<file path="config.mk">
export PLATFORM = asap7
export DESIGN_NAME = blackjack_turn_controller_flat
export DESIGN_NICKNAME = d
export VERILOG_FILES = /design/src/rtl/blackjack_turn_controller_if.sv /design/src/rtl/blackjack_turn_controller.sv /design/src/flat_wrapper.sv
export SDC_FILE = /design/constraint.sdc
export NUM_CORES = 1
export LEC_CHECK = 0
export BUFFER_PORTS_ARGS = -buffer_cell BUFx2_ASAP7_75t_R
export CELL_PAD_IN_SITES_DETAIL_PLACEMENT = 0
export CELL_PAD_IN_SITES_GLOBAL_PLACEMENT = 2
export CORE_MARGIN = 1.2
export CORE_UTILIZATION = 34
export CORNER = TC
export CTS_CLUSTER_DIAMETER = 30
export DETAILED_ROUTE_END_ITERATION = 10
export GPL_TIMING_DRIVEN = 0
export PLACE_DENSITY_LB_ADDON = 0.1
export RECOVER_POWER = 25
export REMOVE_ABC_BUFFERS = 1
export SLEW_MARGIN = 20
export SYNTH_ARGS = -nofsm -noshare
export SYNTH_HDL_FRONTEND = slang
export SYNTH_SLANG_ARGS = --single-unit
</file>
<file path="constraint.sdc">
# times in ps, capacitances in fF
create_clock -name i_clk -period 530 [get_ports i_clk]
set_input_delay 159 -clock i_clk [delete_from_list [all_inputs] [get_ports i_clk]]
set_output_delay 159 -clock i_clk [all_outputs]
set_load 1 [all_outputs]
</file>
<file path="src/rtl/blackjack_turn_controller_if.sv">
// blackjack_turn_controller_if: card request/valid handshake between the round controller and the card source.
interface blackjack_turn_controller_if;
    logic       card_req;
    logic       card_valid;
    logic [3:0] card_rank;
    modport master (output card_req, input card_valid, card_rank);
    modport slave (input card_req, output card_valid, card_rank);
endinterface

</file>
<file path="src/rtl/blackjack_turn_controller.sv">
// blackjack_turn_controller: blackjack round sequencer with card handshake, ace handling and dealer draw rule.
// Optional DEALER_HITS_SOFT17_EN makes the dealer draw on soft 17.
`ifndef gameCommand
`define gameCommand [1:0]
`define COMMAND_NONE 2'd0
`define COMMAND_HIT 2'd1
`define COMMAND_STAND 2'd2
`endif
module blackjack_turn_controller #(
    parameter int DEALER_STAND_TOTAL = 17,
    parameter int TOTAL_W = 5
) (
    input  logic                       i_clk,
    input  logic                       i_reset_n,
    input  logic                       i_dealButtonPushed,
    input  logic                       i_ready,
    input  logic `gameCommand          i_command,
    blackjack_turn_controller_if.master card,
    output logic                       o_turnIndicator,
    output logic [TOTAL_W-1:0]         o_player_total,
    output logic [TOTAL_W-1:0]         o_dealer_total,
    output logic [3:0]                 o_player_cards,
    output logic [1:0]                 o_result
);
    typedef enum logic [3:0] {
        IDLE, DEAL_P1, DEAL_D1, DEAL_P2, DEAL_D2, PLAYER_TURN, PLAYER_DRAW,
        DEALER_TURN, DEALER_DRAW, COMPARE, RESULT
    } state_t;
    state_t state, state_n;
    logic deal_q, p_ace, d_ace, p_ace_n, d_ace_n, clear, accept, to_player, to_dealer, dealer_draw;
    logic [TOTAL_W-1:0] p_hard, d_hard, p_hard_n, d_hard_n, p_eff_n, d_eff_n, val;
    logic [3:0] p_cards_n;
    logic [1:0] result_n;

    function automatic logic [TOTAL_W-1:0] effective(input logic [TOTAL_W-1:0] hard, input logic ace);
        return (ace && hard <= TOTAL_W'(11)) ? hard + TOTAL_W'(10) : hard;
    endfunction

    assign card.card_req = state inside {DEAL_P1, DEAL_D1, DEAL_P2, DEAL_D2, PLAYER_DRAW, DEALER_DRAW};
    assign o_turnIndicator = state == PLAYER_TURN;
    // Out-of-range ranks are dropped without advancing, so the request stays up.
    assign accept = card.card_req && card.card_valid && card.card_rank != 4'd0 && card.card_rank <= 4'd13;
    assign val = card.card_rank >= 4'd10 ? TOTAL_W'(10) : TOTAL_W'(card.card_rank);
`ifdef DEALER_HITS_SOFT17_EN
    assign dealer_draw = o_dealer_total < TOTAL_W'(DEALER_STAND_TOTAL) ||
                         (o_dealer_total == TOTAL_W'(17) && o_dealer_total != d_hard);
`else
    assign dealer_draw = o_dealer_total < TOTAL_W'(DEALER_STAND_TOTAL);
`endif

    always_comb begin
        clear = i_dealButtonPushed && !deal_q && (state == IDLE || state == RESULT);
        to_player = state inside {DEAL_P1, DEAL_P2, PLAYER_DRAW};
        to_dealer = state inside {DEAL_D1, DEAL_D2, DEALER_DRAW};
        p_hard_n = clear ? '0 : (accept && to_player) ? p_hard + val : p_hard;
        d_hard_n = clear ? '0 : (accept && to_dealer) ? d_hard + val : d_hard;
        p_ace_n = !clear && (p_ace || (accept && to_player && card.card_rank == 4'd1));
        d_ace_n = !clear && (d_ace || (accept && to_dealer && card.card_rank == 4'd1));
        p_cards_n = clear ? 4'd0 : (accept && to_player && o_player_cards != 4'hf) ? o_player_cards + 4'd1 : o_player_cards;
        p_eff_n = effective(p_hard_n, p_ace_n);
        d_eff_n = effective(d_hard_n, d_ace_n);
        state_n = state;
        result_n = clear ? 2'd0 : o_result;
        case (state)
            IDLE, RESULT: state_n = clear ? DEAL_P1 : state;
            DEAL_P1:      state_n = accept ? DEAL_D1 : state;
            DEAL_D1:      state_n = accept ? DEAL_P2 : state;
            DEAL_P2:      state_n = accept ? DEAL_D2 : state;
            DEAL_D2:      state_n = !accept ? state : o_player_total == TOTAL_W'(21) ? DEALER_TURN : PLAYER_TURN;
            PLAYER_TURN:  state_n = !i_ready ? state : i_command == `COMMAND_HIT ? PLAYER_DRAW :
                                    i_command == `COMMAND_STAND ? DEALER_TURN : state;
            PLAYER_DRAW: begin
                state_n = !accept ? state : p_hard_n > TOTAL_W'(21) ? RESULT :
                          p_eff_n == TOTAL_W'(21) ? DEALER_TURN : PLAYER_TURN;
                result_n = (accept && p_hard_n > TOTAL_W'(21)) ? 2'd2 : o_result;
            end
            DEALER_TURN:  state_n = dealer_draw ? DEALER_DRAW : COMPARE;
            DEALER_DRAW:  state_n = accept ? DEALER_TURN : state;
            COMPARE: begin
                state_n = RESULT;
                result_n = d_hard > TOTAL_W'(21) ? 2'd1 : o_player_total > o_dealer_total ? 2'd1 :
                           o_player_total < o_dealer_total ? 2'd2 : 2'd3;
            end
            default:      state_n = IDLE;
        endcase
    end

    always_ff @(posedge i_clk) begin
        if (!i_reset_n) begin
            state <= IDLE;
            deal_q <= 1'b0;
            p_hard <= '0;
            d_hard <= '0;
            p_ace <= 1'b0;
            d_ace <= 1'b0;
            o_player_total <= '0;
            o_dealer_total <= '0;
            o_player_cards <= 4'd0;
            o_result <= 2'd0;
        end else begin
            state <= state_n;
            deal_q <= i_dealButtonPushed;
            p_hard <= p_hard_n;
            d_hard <= d_hard_n;
            p_ace <= p_ace_n;
            d_ace <= d_ace_n;
            o_player_total <= p_eff_n;
            o_dealer_total <= d_eff_n;
            o_player_cards <= p_cards_n;
            o_result <= result_n;
        end
    end
endmodule

</file>
<file path="src/flat_wrapper.sv">
// flat-port wrapper written by rule: the top's interface ports become plain ports
module blackjack_turn_controller_flat 
#(
    parameter int DEALER_STAND_TOTAL = 17,
    parameter int TOTAL_W = 5
)
  (i_clk, i_reset_n, i_dealButtonPushed, i_ready, i_command, o_turnIndicator, o_player_total, o_dealer_total, o_player_cards, o_result, card_card_req, card_card_valid, card_card_rank);
  blackjack_turn_controller_if card_i ();
  input  logic i_clk;
  input  logic i_reset_n;
  input  logic i_dealButtonPushed;
  input  logic i_ready;
  input  logic `gameCommand i_command;
  output logic o_turnIndicator;
  output logic [TOTAL_W-1:0] o_player_total;
  output logic [TOTAL_W-1:0] o_dealer_total;
  output logic [3:0] o_player_cards;
  output logic [1:0] o_result;
  output wire logic [$bits(card_i.card_req)-1:0] card_card_req;
  input wire logic [$bits(card_i.card_valid)-1:0] card_card_valid;
  input wire logic [$bits(card_i.card_rank)-1:0] card_card_rank;
  assign card_card_req = card_i.card_req;
  assign card_i.card_valid = card_card_valid;
  assign card_i.card_rank = card_card_rank;
  blackjack_turn_controller #(.DEALER_STAND_TOTAL(DEALER_STAND_TOTAL), .TOTAL_W(TOTAL_W)) u_core (.i_clk(i_clk), .i_reset_n(i_reset_n), .i_dealButtonPushed(i_dealButtonPushed), .i_ready(i_ready), .i_command(i_command), .card(card_i), .o_turnIndicator(o_turnIndicator), .o_player_total(o_player_total), .o_dealer_total(o_dealer_total), .o_player_cards(o_player_cards), .o_result(o_result));
endmodule
</file>
# Word-level counts from Yosys, hierarchy flattened
# Index checks and enable logic that the tools add are counted.
# word_totals
register_bits	33
latchBits	0
mem_bits_rw	0
romBits	0
mem_count	0
# classes
n_addsub	5
multipliers	0
div_mod_pow	0
n_lt_le_gt_ge	9
n_eq_ne	26
shifts	0
n_mux	28
n_bitwise	1
n_reduce_logical	30
# op_table
operator	n
two-way mux 4 bit	12
case mux 4 bit (10 select lines)	1
two-way mux 5 bit	6
== test 4 x 3 -> 1 bit (second input constant)	4
logical AND 1 bit	15
!= test 2 x 1 -> 1 bit (second input constant)	7
== test 4 bit (second input constant)	3
two-way mux 2 bit	6
adder 5 x 4 -> 5 bit (second input constant)	2
adder 5 bit	2
== test 5 bit (second input constant)	2
> comparator 5 bit (second input constant)	2
<= comparator 5 x 4 -> 1 bit (second input constant)	2
AND reduction 9 bit	1
nonzero test 3 bit	3
== test 4 x 1 -> 1 bit (second input constant)	2
== test 4 x 2 -> 1 bit (second input constant)	2
nonzero test 6 bit	1
> comparator 5 bit	1
less-than comparator 5 bit	1
less-than comparator 5 bit (second input constant)	1
adder 4 x 1 -> 4 bit (second input constant)	1
>= comparator 4 bit (second input constant)	1
<= comparator 4 bit (second input constant)	1
other kinds (14)	20

# Depth between registers and ports, before layout
# Gate-level depths: netlist of run 1.
# depth
depth_word	16
ltp_mapped	13
mapped_depth_nobuf	11

# Least setup slack after synthesis of run 1
# No wires, ideal clock.
# synth_path
kind	input to register
from	input port card_card_rank[1]
to	register u_core.o_dealer_total[2]
setup_time_ps	5.1
arrival_ps	516.6
slack_ps	8.3
stages	13
n_path_buf	2
path_cell_list	BUFx4f > AO21x1 > BUFx3 > AO32x1 > OAI21x1 > FAx1 > XOR2x2 > AND2x2 > XNOR2x1 > AOI211x1 > NAND2x1 > XNOR2x2 > AND2x4
# synth_between
elab_chain_len	9
word_cells_on_any_way	18
classes_between	add/sub: 2; order compare: 3; eq/ne: 1; mux: 4; reduce/logical: 8
# synth_lines
item	line	text
start: declaration	flat_wrapper.sv:21	input wire logic [$bits(card_i.card_rank)-1:0] card_card_rank;
branches (longest 8 deep; another with adder 5 bit)	n/a	
two-way mux 5 bit (*)	blackjack_turn_controller.sv:36	return (ace && hard <= TOTAL_W'(11)) ? hard + TOTAL_W'(10) : hard;
end signal: assignment	blackjack_turn_controller.sv:108	o_dealer_total <= d_eff_n;
end: declaration	blackjack_turn_controller.sv:21	output logic [TOTAL_W-1:0] o_dealer_total,
# Mark *: on every way between the ends.
# A chain may end at the register's enable or synchronous reset.

# Worst setup path after layout of run 1
# layout_path
from	input port card_card_rank[3]
to	register u_core.o_dealer_total[2]
# The elaborated chain is that of the path after synthesis.

==> flow_summary_export.csv, run 1 <==
group,metric,value,unit
status,outcome,"completed",
clock_network,holdBufCountCts,0,
sta,post-route-period-util,0.967,
finish,fin_area,37.4,sq um
sta,maxSlewHeadroom,0.460,
sta,final_hold_viol_count,0,
detailed_routing,drt_first_pass_iters,4,
finish,drive_above_1_share,0.350,
synthesis,yosysUniqueCellTypes,36,
worst_setup_path,critPathCaptureType,"flip-flop",
sta,worst_slew_pin_slew,173,ps
min_path,hold_path_class,"flip-flop to flip-flop",
synthesis,synthDominantCellAreaShare,0.265,
worst_setup_path,crit_type,"input port to flip-flop",
clock_network,cts_tree,"done",
global_route,grt_first_pass_wirelength,1.12,mm
global_route,grtUsageTotal,0.0566,
placed_design,port_buffers,28,
clock_network,post-cts-setup-buffers,0,
power,power.density,8200,nW/um^2
synthesis,synth-seq-area-share,0.265,
synthesis,yosysWarnings,1,
sta,period_minus_slack,513,ps
run,maxCapViolations,0,
detailed_routing,ant_nets,0,
worst_setup_path,arrival,562,ps
clock_network,cts_buffers,5,
sta,setup_violations,0,
sta,setup_slack,17.3,ps
detailed_routing,num_vias,2476,
finish,area_growth_syn_to_layout,9.49,%
floorplanning,dieArea,154,sq um
floorplanning,rows,36,
worst_setup_path,crit_slowest_cell,"AOI211x1",
clock_network,htreeDepth,2,
sta,final.setup_skew,4.81,ps
clock_network,ctsResizeCount,0,
worst_setup_path,crit_fanout,14,
detailed_routing,wirelength,701,um
placed_design,gp_routability_congestion,0.514,
synthesis,synth_top_area_cell,"DFFHQNx1",
global_route,grt_max_degree,26,
clock_network,clockRootBuffer,"BUFx2",
sta,maxSlewViolCount,0,
synthesis,ys_seq_elements,31,
clock_network,clockBufferDepth,2,
sta,timing.fmax,1.95,GHz
synthesis,syn_inst,286,
worst_setup_path,path_cells,"BUFx2 -> AO21x1 -> AO32x1 -> OAI21x1 -> FAx1 -> XOR2x2 -> AND2x2 -> XNOR2x1 -> AOI211x1 -> NAND2x1 -> XNOR2x2 -> AND2x4",
placed_design,place_hpwl,538,um
finish,fin_nets,314,
global_route,overflow,0,
clock_network,clk_latency,52,ps
clock_network,cts.sinks,31,
power,p_leak,33.6,nW
clock_network,clkSlewWorstSetupHoldPaths,34,ps
synthesis,syn_area_per_cell,0.119,sq um
synthesis,post_synth_main_area_contributors,"DFFHQNx1 26%, AO21x1 5.9%, INVx1 5.3%, AND2x2 4.9%, AND3x1 4.9%",
floorplanning,core_area,96.6,sq um
placed_design,place_area,36.6,sq um
floorplanning,die_h,12.4,um
detailed_routing,routedWlPerCell,1.87,um
floorplanning,start_util,0.353,
floorplanning,die_width,12.4,um
worst_setup_path,critPathLaunchType,"input port",
power,peakVddDrop,0.00259,V
worst_setup_path,worstPathRequired,579,ps
global_route,grt_pass1_vias,2316,
sta,rsz0062_at_grt,"no",
detailed_routing,drc,0,
worst_setup_path,max_stage_delay,51,ps
finish,diodes,0,
floorplanning,io_pins,29,
detailed_routing,drt-initial-drc-count,47,
detailed_routing,vias_per_cell,6.60,
synthesis,syn_area,34.1,sq um
placed_design,post-place-ws,-38.6,ps
-- state kept, by name, summed over array words and instances, names as in the netlist, 2 cells and up --
name                   count
u_core.d_hard              5
u_core.o_dealer_total      4
u_core.o_player_cards      4
u_core.o_player_total      4
u_core.o_result            2
u_core.p_hard              5
u_core.state               4
-- cell usage after synthesis --
cell type / n
INVx1: 41
DFFHQNx1: 31
AO21x1: 23
AND2x2: 19
AND3x1: 19
NAND2x1: 17
OA21x2: 13
BUFx2: 12
OA211x2: 12
NOR2x1: 10
AOI21x1: 8
OR4x1: 7
AO32x1: 6
OAI21x1: 6
AND4x1: 5
OR2x2: 5
XNOR2x2: 5
XOR2x2: 5
AO221x1: 4
AO31x2: 4
AOI211x1: 4
OR3x1: 4
AOI22x1: 3
BUFx3: 3
AND2x4: 2
AO222x2: 2
AO22x1: 2
BUFx4f: 2
BUFx6f: 2
NAND3x1: 2
NOR3x1: 2
OA222x2: 2
AND4x2: 1
AOI221x1: 1
FAx1: 1
XNOR2x1: 1
-- cells in the final DEF, fill, tap and decap left out, drive strengths merged, types with 3 or more instances in the layout --
cell	synthesis	final
AND2	21	21
AND3	19	19
AND4	6	6
AO21	23	23
AO221	4	4
AO31	4	4
AO32	6	6
AOI21	8	8
AOI211	4	4
AOI22	3	3
BUF	19	35
DFFHQN	31	31
INV	41	42
NAND2	17	17
NOR2	10	10
OA21	13	13
OA211	12	12
OAI21	6	6
OR2	5	5
OR3	4	4
OR4	7	7
XNOR2	6	6
XOR2	5	5
-- cell families after synthesis --
kind of cell / count (synthesis) / share of synthesized area
fa+ha+maj: 1 / 0.00598
compound gates: 90 / 0.319
flops: 31 / 0.265
xor+xnor: 11 / 0.0521
buf+inv: 60 / 0.101
simple gates: 93 / 0.256
-- layout make-up --
| class | count | area, sq um |
|---|---|---|
| well taps | 72 | 2.10 |
| fillers | 513 | 59.2 |
| clock inverters | 1 | 0.0729 |
| multi-input cells | 195 | 21.6 |
| inverters | 41 | 1.79 |
| flip-flops and latches | 31 | 9.04 |
| clock buffers | 7 | 0.685 |
| repair buffers | 28 | 2.04 |
-- metrics by stage --
| step | cells | hold WS [ps] | util | power (mW) | TNS, ps |
|---|---|---|---|---|---|
| after detailed placement | 367 | 64.4 | 0.379 | 0.263 | -144 |
| after global placement | 367 | 64.4 | 0.379 | 0.264 | -162 |
| final | 375 | 62.8 | 0.387 | 0.306 | 0 |
| after floorplan | 267 | 63.0 | - | 0.236 | 0 |
| after CTS | 375 | 63.5 | 0.387 | 0.308 | 0 |
| after global routing | 375 | 65.3 | 0.387 | 0.320 | 0 |
-- power by group --
part	internal, mW	switching [mW]
clock network	0.0217	0.0259
logic	0.0768	0.0778
registers	0.0880	0.0160
-- layer usage --
layer / vias to the layer above / wire length, um / share of wire / track usage
M1: 1028 / - / - / -
M2: 1353 / 323 / 0.46 / 0.136
M3: 79 / 328 / 0.47 / 0.111
M4: 16 / 34 / 0.049 / 0.0149
M5: 0 / 14 / 0.020 / 0.0132
M6: 0 / 0 / 0 / 0
M7: - / 0 / 0 / 0
-- worst max-delay path, delay by kind of cell --
| family | cells | cell delay (ps) |
|---|---|---|
| and+or+nand+nor | 3 | 70 |
| xor gates and xnor gates | 3 | 109 |
| adders and majority gates | 1 | 23 |
| buffers and inverters | 1 | 33 |
| AOI/OAI and AO/OA | 4 | 164 |
-- path summary, 6_finish.rpt --
check                                    start                                  end  slack (ps)  cells past startpoint
setup / recovery             card_card_rank[3]  u_core.o_dealer_total[2]$_SDFF_PN0_          17                     12
hold / removal         u_core.p_ace$_SDFF_PN0_              u_core.p_ace$_SDFF_PN0_          63                      2
setup reg to reg  u_core.state[1]$_SDFFE_PN0P_      u_core.o_result[1]$_SDFFE_PN0P_          70                      8
hold reg to reg        u_core.p_ace$_SDFF_PN0_              u_core.p_ace$_SDFF_PN0_          63                      2
Note: power is estimated with default switching activity, not from simulation.
==> run 2: changes to the inputs <==
--- a/config.mk
+++ b/config.mk
@@ -6,15 +6,13 @@
 export NUM_CORES = 1
 export LEC_CHECK = 0
 export BUFFER_PORTS_ARGS = -buffer_cell BUFx2_ASAP7_75t_R
-export CELL_PAD_IN_SITES_DETAIL_PLACEMENT = 0
-export CELL_PAD_IN_SITES_GLOBAL_PLACEMENT = 2
 export CORE_MARGIN = 1.2
-export CORE_UTILIZATION = 34
+export CORE_UTILIZATION = 50
 export CORNER = TC
 export CTS_CLUSTER_DIAMETER = 30
 export DETAILED_ROUTE_END_ITERATION = 10
 export GPL_TIMING_DRIVEN = 0
-export PLACE_DENSITY_LB_ADDON = 0.1
+export PLACE_DENSITY = 0.74
 export RECOVER_POWER = 25
 export REMOVE_ABC_BUFFERS = 1
 export SLEW_MARGIN = 20
==> flow_summary_export.csv, run 2 (synthesized netlist as in run 1, its figures left out) <==
group,metric,value,unit
floorplanning,die_h,10.7,um
detailed_routing,routedWlPerCell,1.68,um
power,power.density,8220,nW/um^2
global_route,grt_first_pass_wirelength,1.00,mm
worst_setup_path,arrival,547,ps
sta,timing.fmax,1.97,GHz
floorplanning,io_pins,29,
clock_network,ctsResizeCount,0,
global_route,grt_max_degree,26,
floorplanning,start_util,0.513,
power,swShare,0.386,
finish,final_util,0.557,
sta,worst_slew_pin_slew,166,ps
placed_design,post-place-ws,-34.9,ps
detailed_routing,drt_first_pass_iters,5,
sta,final.setup_skew,4.49,ps
worst_setup_path,crit_type,"input port to flip-flop",
floorplanning,rows,30,
power,p_int,187,uW
clock_network,cts_tree,"done",
sta,post-route-period-util,0.959,
worst_setup_path,worstPathRequired,569,ps
clock_network,cts_buffers,5,
detailed_routing,vias_per_cell,6.92,
floorplanning,core_area,66.5,sq um
global_route,grtUsageTotal,0.0676,
clock_network,post-cts-setup-buffers,0,
run,maxCapViolations,0,
detailed_routing,wirelength,610,um
clock_network,htreeDepth,2,
sta,maxSlewViolCount,0,
sta,maxSlewHeadroom,0.482,
sta,final_hold_viol_count,0,
finish,drive_above_1_share,0.350,
placed_design,place_inst,355,
clock_network,cts.sinks,31,
power,p_comb_frac,0.502,
clock_network,clockBufferDepth,2,
clock_network,clk_latency,52,ps
clock_network,holdBufCountCts,0,
floorplanning,dieArea,114,sq um
detailed_routing,wl_m4,52,um
finish,largest_registers,"u_core.d_hard x5, u_core.p_hard x5",
global_route,grt_pass1_vias,2291,
power,clkPwrFrac,0.155,
finish,fin_nets,314,
worst_setup_path,crit_fanout,14,
clock_network,clockRootBuffer,"BUFx2",
detailed_routing,wirelength_m2,239,um
detailed_routing,m3WireLength,304,um
placed_design,port_buffers,28,
min_path,hold_path_class,"flip-flop to flip-flop",
power,p_leak,33.6,nW
floorplanning,die_width,10.7,um
finish,final_common_cell,"INVx1",
finish,mostFrequentLayoutCells,"41 x INVx1, 33 x BUFx2, 31 x DFFHQNx1, 23 x AO21x1",
worst_setup_path,critPathLaunchType,"input port",
power,seq_power_share,0.343,
finish,diodes,0,
clock_network,clkSlewWorstSetupHoldPaths,32,ps
worst_setup_path,critPathCaptureType,"flip-flop",
detailed_routing,drt-initial-drc-count,67,
sta,period_minus_slack,508,ps
placed_design,place_hpwl,475,um
power,switchingPower,117,uW
power,peakVddDrop,0.00228,V
sta,setup_violations,0,
finish,stdcell_count,363,
sta,tns,0,ps
status,outcome,"completed",
detailed_routing,num_vias,2511,
global_route,overflow,0,
detailed_routing,ant_nets,0,
detailed_routing,drc,0,
placed_design,gp_routability_congestion,0.545,
sta,rsz0062_at_grt,"no",
sta,setup_slack,22.0,ps
finish,area_growth_syn_to_layout,8.46,%
sta,whs,64.2,ps
## run 2: cell counts in the layout (fill, tap and decap cells not counted)
No cell type changed its count.
## run 2: final timing paths
kind	start	endpoint	slack, ps	depth (start not counted)
worst max-delay path	card_card_rank[3]	u_core.o_dealer_total[4]$_SDFF_PN0_	22	12
worst max register to register	u_core.state[1]$_SDFFE_PN0P_	u_core.o_result[1]$_SDFFE_PN0P_	76	8
worst min-delay path	u_core.p_ace$_SDFF_PN0_	u_core.p_ace$_SDFF_PN0_	64	2
worst min register to register	u_core.p_ace$_SDFF_PN0_	u_core.p_ace$_SDFF_PN0_	64	2
## run 2: stage by stage
stage	power (mW)	cell area, sq um
finish	0.304	37.0
global route	0.316	37.0
CTS	0.305	37.0
detailed placement	0.261	36.2
global placement	0.259	36.2
floorplan	0.236	32.5
## run 2: worst max-delay path, cell delays in order
cell and delay, ps:
BUFx2 35, AO21x1 50, AO32x1 47, OAI21x1 18, FAx1 45, INVx1 15
NAND2x1 9, OA211x2 48, AOI211x1 42, AO21x1 29, AO32x1 27, AND2x4 21
## run 2: layer usage
layer / up-vias / global-route usage / part of all wire
M7: - / 0 / 0
M6: 0 / 0 / 0
M5: 0 / 0.0194 / 0.023
M4: 17 / 0.0212 / 0.085
M3: 105 / 0.140 / 0.50
M2: 1361 / 0.146 / 0.39
M1: 1028 / - / -
## run 2: power by group through the flow
stage / clock, mW / sequential [mW] / combinational, mW
after floorplan: 0 / 0.105 / 0.131
after global placement: 0 / 0.107 / 0.152
after detailed placement: 0 / 0.107 / 0.153
after CTS: 0.0478 / 0.104 / 0.153
after global routing: 0.0496 / 0.105 / 0.162
final: 0.0472 / 0.104 / 0.153
## run 2: cell type report
cell class              count  area [sq um]
clock buffers               7         0.685
well taps                  60          1.75
multi-input cells         195          21.6
fillers                   375          29.5
clock inverters             1        0.0729
flip-flops and latches     31          9.04
repair buffers             28          2.04
inverters                  41          1.79
==> run 3: changes to the inputs <==
--- a/config.mk
+++ b/config.mk
@@ -6,12 +6,12 @@
 export NUM_CORES = 1
 export LEC_CHECK = 0
 export BUFFER_PORTS_ARGS = -buffer_cell BUFx2_ASAP7_75t_R
-export CORE_MARGIN = 1.2
+export CAP_MARGIN = 10
+export CORE_MARGIN = 1
 export CORE_UTILIZATION = 50
 export CORNER = TC
 export CTS_CLUSTER_DIAMETER = 30
 export DETAILED_ROUTE_END_ITERATION = 10
-export GPL_TIMING_DRIVEN = 0
 export PLACE_DENSITY = 0.74
 export RECOVER_POWER = 25
 export REMOVE_ABC_BUFFERS = 1
==> flow_summary_export.csv, run 3 (synthesized netlist as in run 1, its figures left out) <==
group,metric,value,unit
clock_network,cts.sinks,31,
detailed_routing,ant_nets,0,
worst_setup_path,reg2reg_depth,8,
power,clkPwrFrac,0.152,
worst_setup_path,worstPathRequired,580,ps
global_route,grtUsageTotal,0.0723,
placed_design,place_hpwl,483,um
sta,tns,0,ps
detailed_routing,num_vias,2585,
placed_design,gp_routability_congestion,0.529,
worst_setup_path,crit_fanout,9,
global_route,overflow,0,
sta,whs,63.2,ps
clock_network,ctsResizeCount,0,
status,outcome,"completed",
sta,maxSlewHeadroom,0.607,
detailed_routing,wirelength,625,um
detailed_routing,routedWlPerCell,1.68,um
global_route,grt_pass1_vias,2330,
floorplanning,core_area,66.5,sq um
worst_setup_path,crit_type,"input port to flip-flop",
sta,setup_violations,0,
finish,fin_area,37.7,sq um
finish,final_util,0.567,
sta,rsz0062_at_grt,"no",
run,maxCapViolations,0,
clock_network,clkSlewWorstSetupHoldPaths,32,ps
clock_network,clk_latency,52,ps
power,power.density,8230,nW/um^2
detailed_routing,drc,0,
floorplanning,dieArea,105,sq um
clock_network,clockBufferDepth,2,
clock_network,post-cts-setup-buffers,0,
power,power.total,310,uW
placed_design,place_inst,363,
sta,worst_slew_pin_slew,126,ps
finish,diodes,0,
min_path,hold_path_class,"flip-flop to flip-flop",
power,peakVddDrop,0.00183,V
finish,drive_above_1_share,0.367,
clock_network,cts_tree,"done",
min_path,min_path_cells,2,
finish,stdcell_count,371,
power,switchingPower,120,uW
detailed_routing,drt_first_pass_iters,3,
clock_network,clockRootBuffer,"BUFx2",
power,p_int,190,uW
finish,fin_nets,322,
power,p_comb_frac,0.511,
clock_network,cts_buffers,5,
clock_network,htreeDepth,2,
worst_setup_path,critPathLaunchType,"input port",
finish,largest_registers,"u_core.d_hard x5, u_core.p_hard x5",
floorplanning,die_h,10.3,um
power,swShare,0.386,
placed_design,place_area,36.9,sq um
sta,setup_slack,66.6,ps
sta,timing.fmax,2.16,GHz
finish,area_growth_syn_to_layout,10.4,%
global_route,grt_max_degree,26,
detailed_routing,drt-initial-drc-count,62,
floorplanning,io_pins,29,
sta,period_minus_slack,463,ps
floorplanning,start_util,0.513,
worst_setup_path,arrival,513,ps
worst_setup_path,critPathCaptureType,"flip-flop",
floorplanning,die_width,10.3,um
detailed_routing,vias_per_cell,6.97,
power,seq_power_share,0.337,
sta,final.setup_skew,4.93,ps
clock_network,holdBufCountCts,0,
floorplanning,rows,30,
global_route,grt_first_pass_wirelength,1.02,mm
placed_design,post-place-ws,11.9,ps
power,p_leak,34.7,nW
finish,final_common_cell,"INVx1",
sta,maxSlewViolCount,0,
sta,final_hold_viol_count,0,
sta,post-route-period-util,0.874,
placed_design,port_buffers,28,
finish,mostFrequentLayoutCells,"41 x INVx1, 35 x BUFx2, 31 x DFFHQNx1, 23 x AO21x1",
## run 3: per-layer routing
layer	GRT usage	up-vias	wire length [um]
M7	0	-	0
M3	0.143	127	305
M6	0	0	0
M1	-	1045	-
M5	0.0167	0	10
M2	0.169	1395	252
M4	0.0213	18	56
## run 3: area by class of cell
| type | count | area [sq um] |
|---|---|---|
| fill | 403 | 28.8 |
| multi-input combinational | 195 | 21.6 |
| sequential | 31 | 9.04 |
| timing repair buffer | 36 | 2.71 |
| inverter | 41 | 1.79 |
| tap | 60 | 1.75 |
| clock buffer | 7 | 0.685 |
| clock inverter | 1 | 0.0729 |
## run 3: power groups by stage
stage,Clock [mW],Combinational (mW),Sequential (mW)
floorplan,0,0.131,0.105
CTS,0.0475,0.159,0.104
detailed placement,0,0.158,0.108
global route,0.0496,0.165,0.105
global placement,0,0.157,0.108
finish,0.0472,0.158,0.104
## run 3: critical path, cell delays in order
cell and delay (ps):
BUFx2 27, OR4x1 40, OA211x2 44, OA211x2 54, NAND2x1 15, OA211x2 37
AOI211x1 46, NAND2x1 30, XNOR2x2 39, AND2x4 18
## run 3: final timing paths
| path | slack (ps) | start | end |
|---|---|---|---|
| worst max-delay path | 67 | card_card_rank[3] | u_core.o_dealer_total[2]$_SDFF_PN0_ |
| worst min-delay path | 63 | u_core.p_ace$_SDFF_PN0_ | u_core.p_ace$_SDFF_PN0_ |
| worst max register to register | 107 | u_core.state[1]$_SDFFE_PN0P_ | u_core.o_dealer_total[2]$_SDFF_PN0_ |
| worst min register to register | 63 | u_core.p_ace$_SDFF_PN0_ | u_core.p_ace$_SDFF_PN0_ |
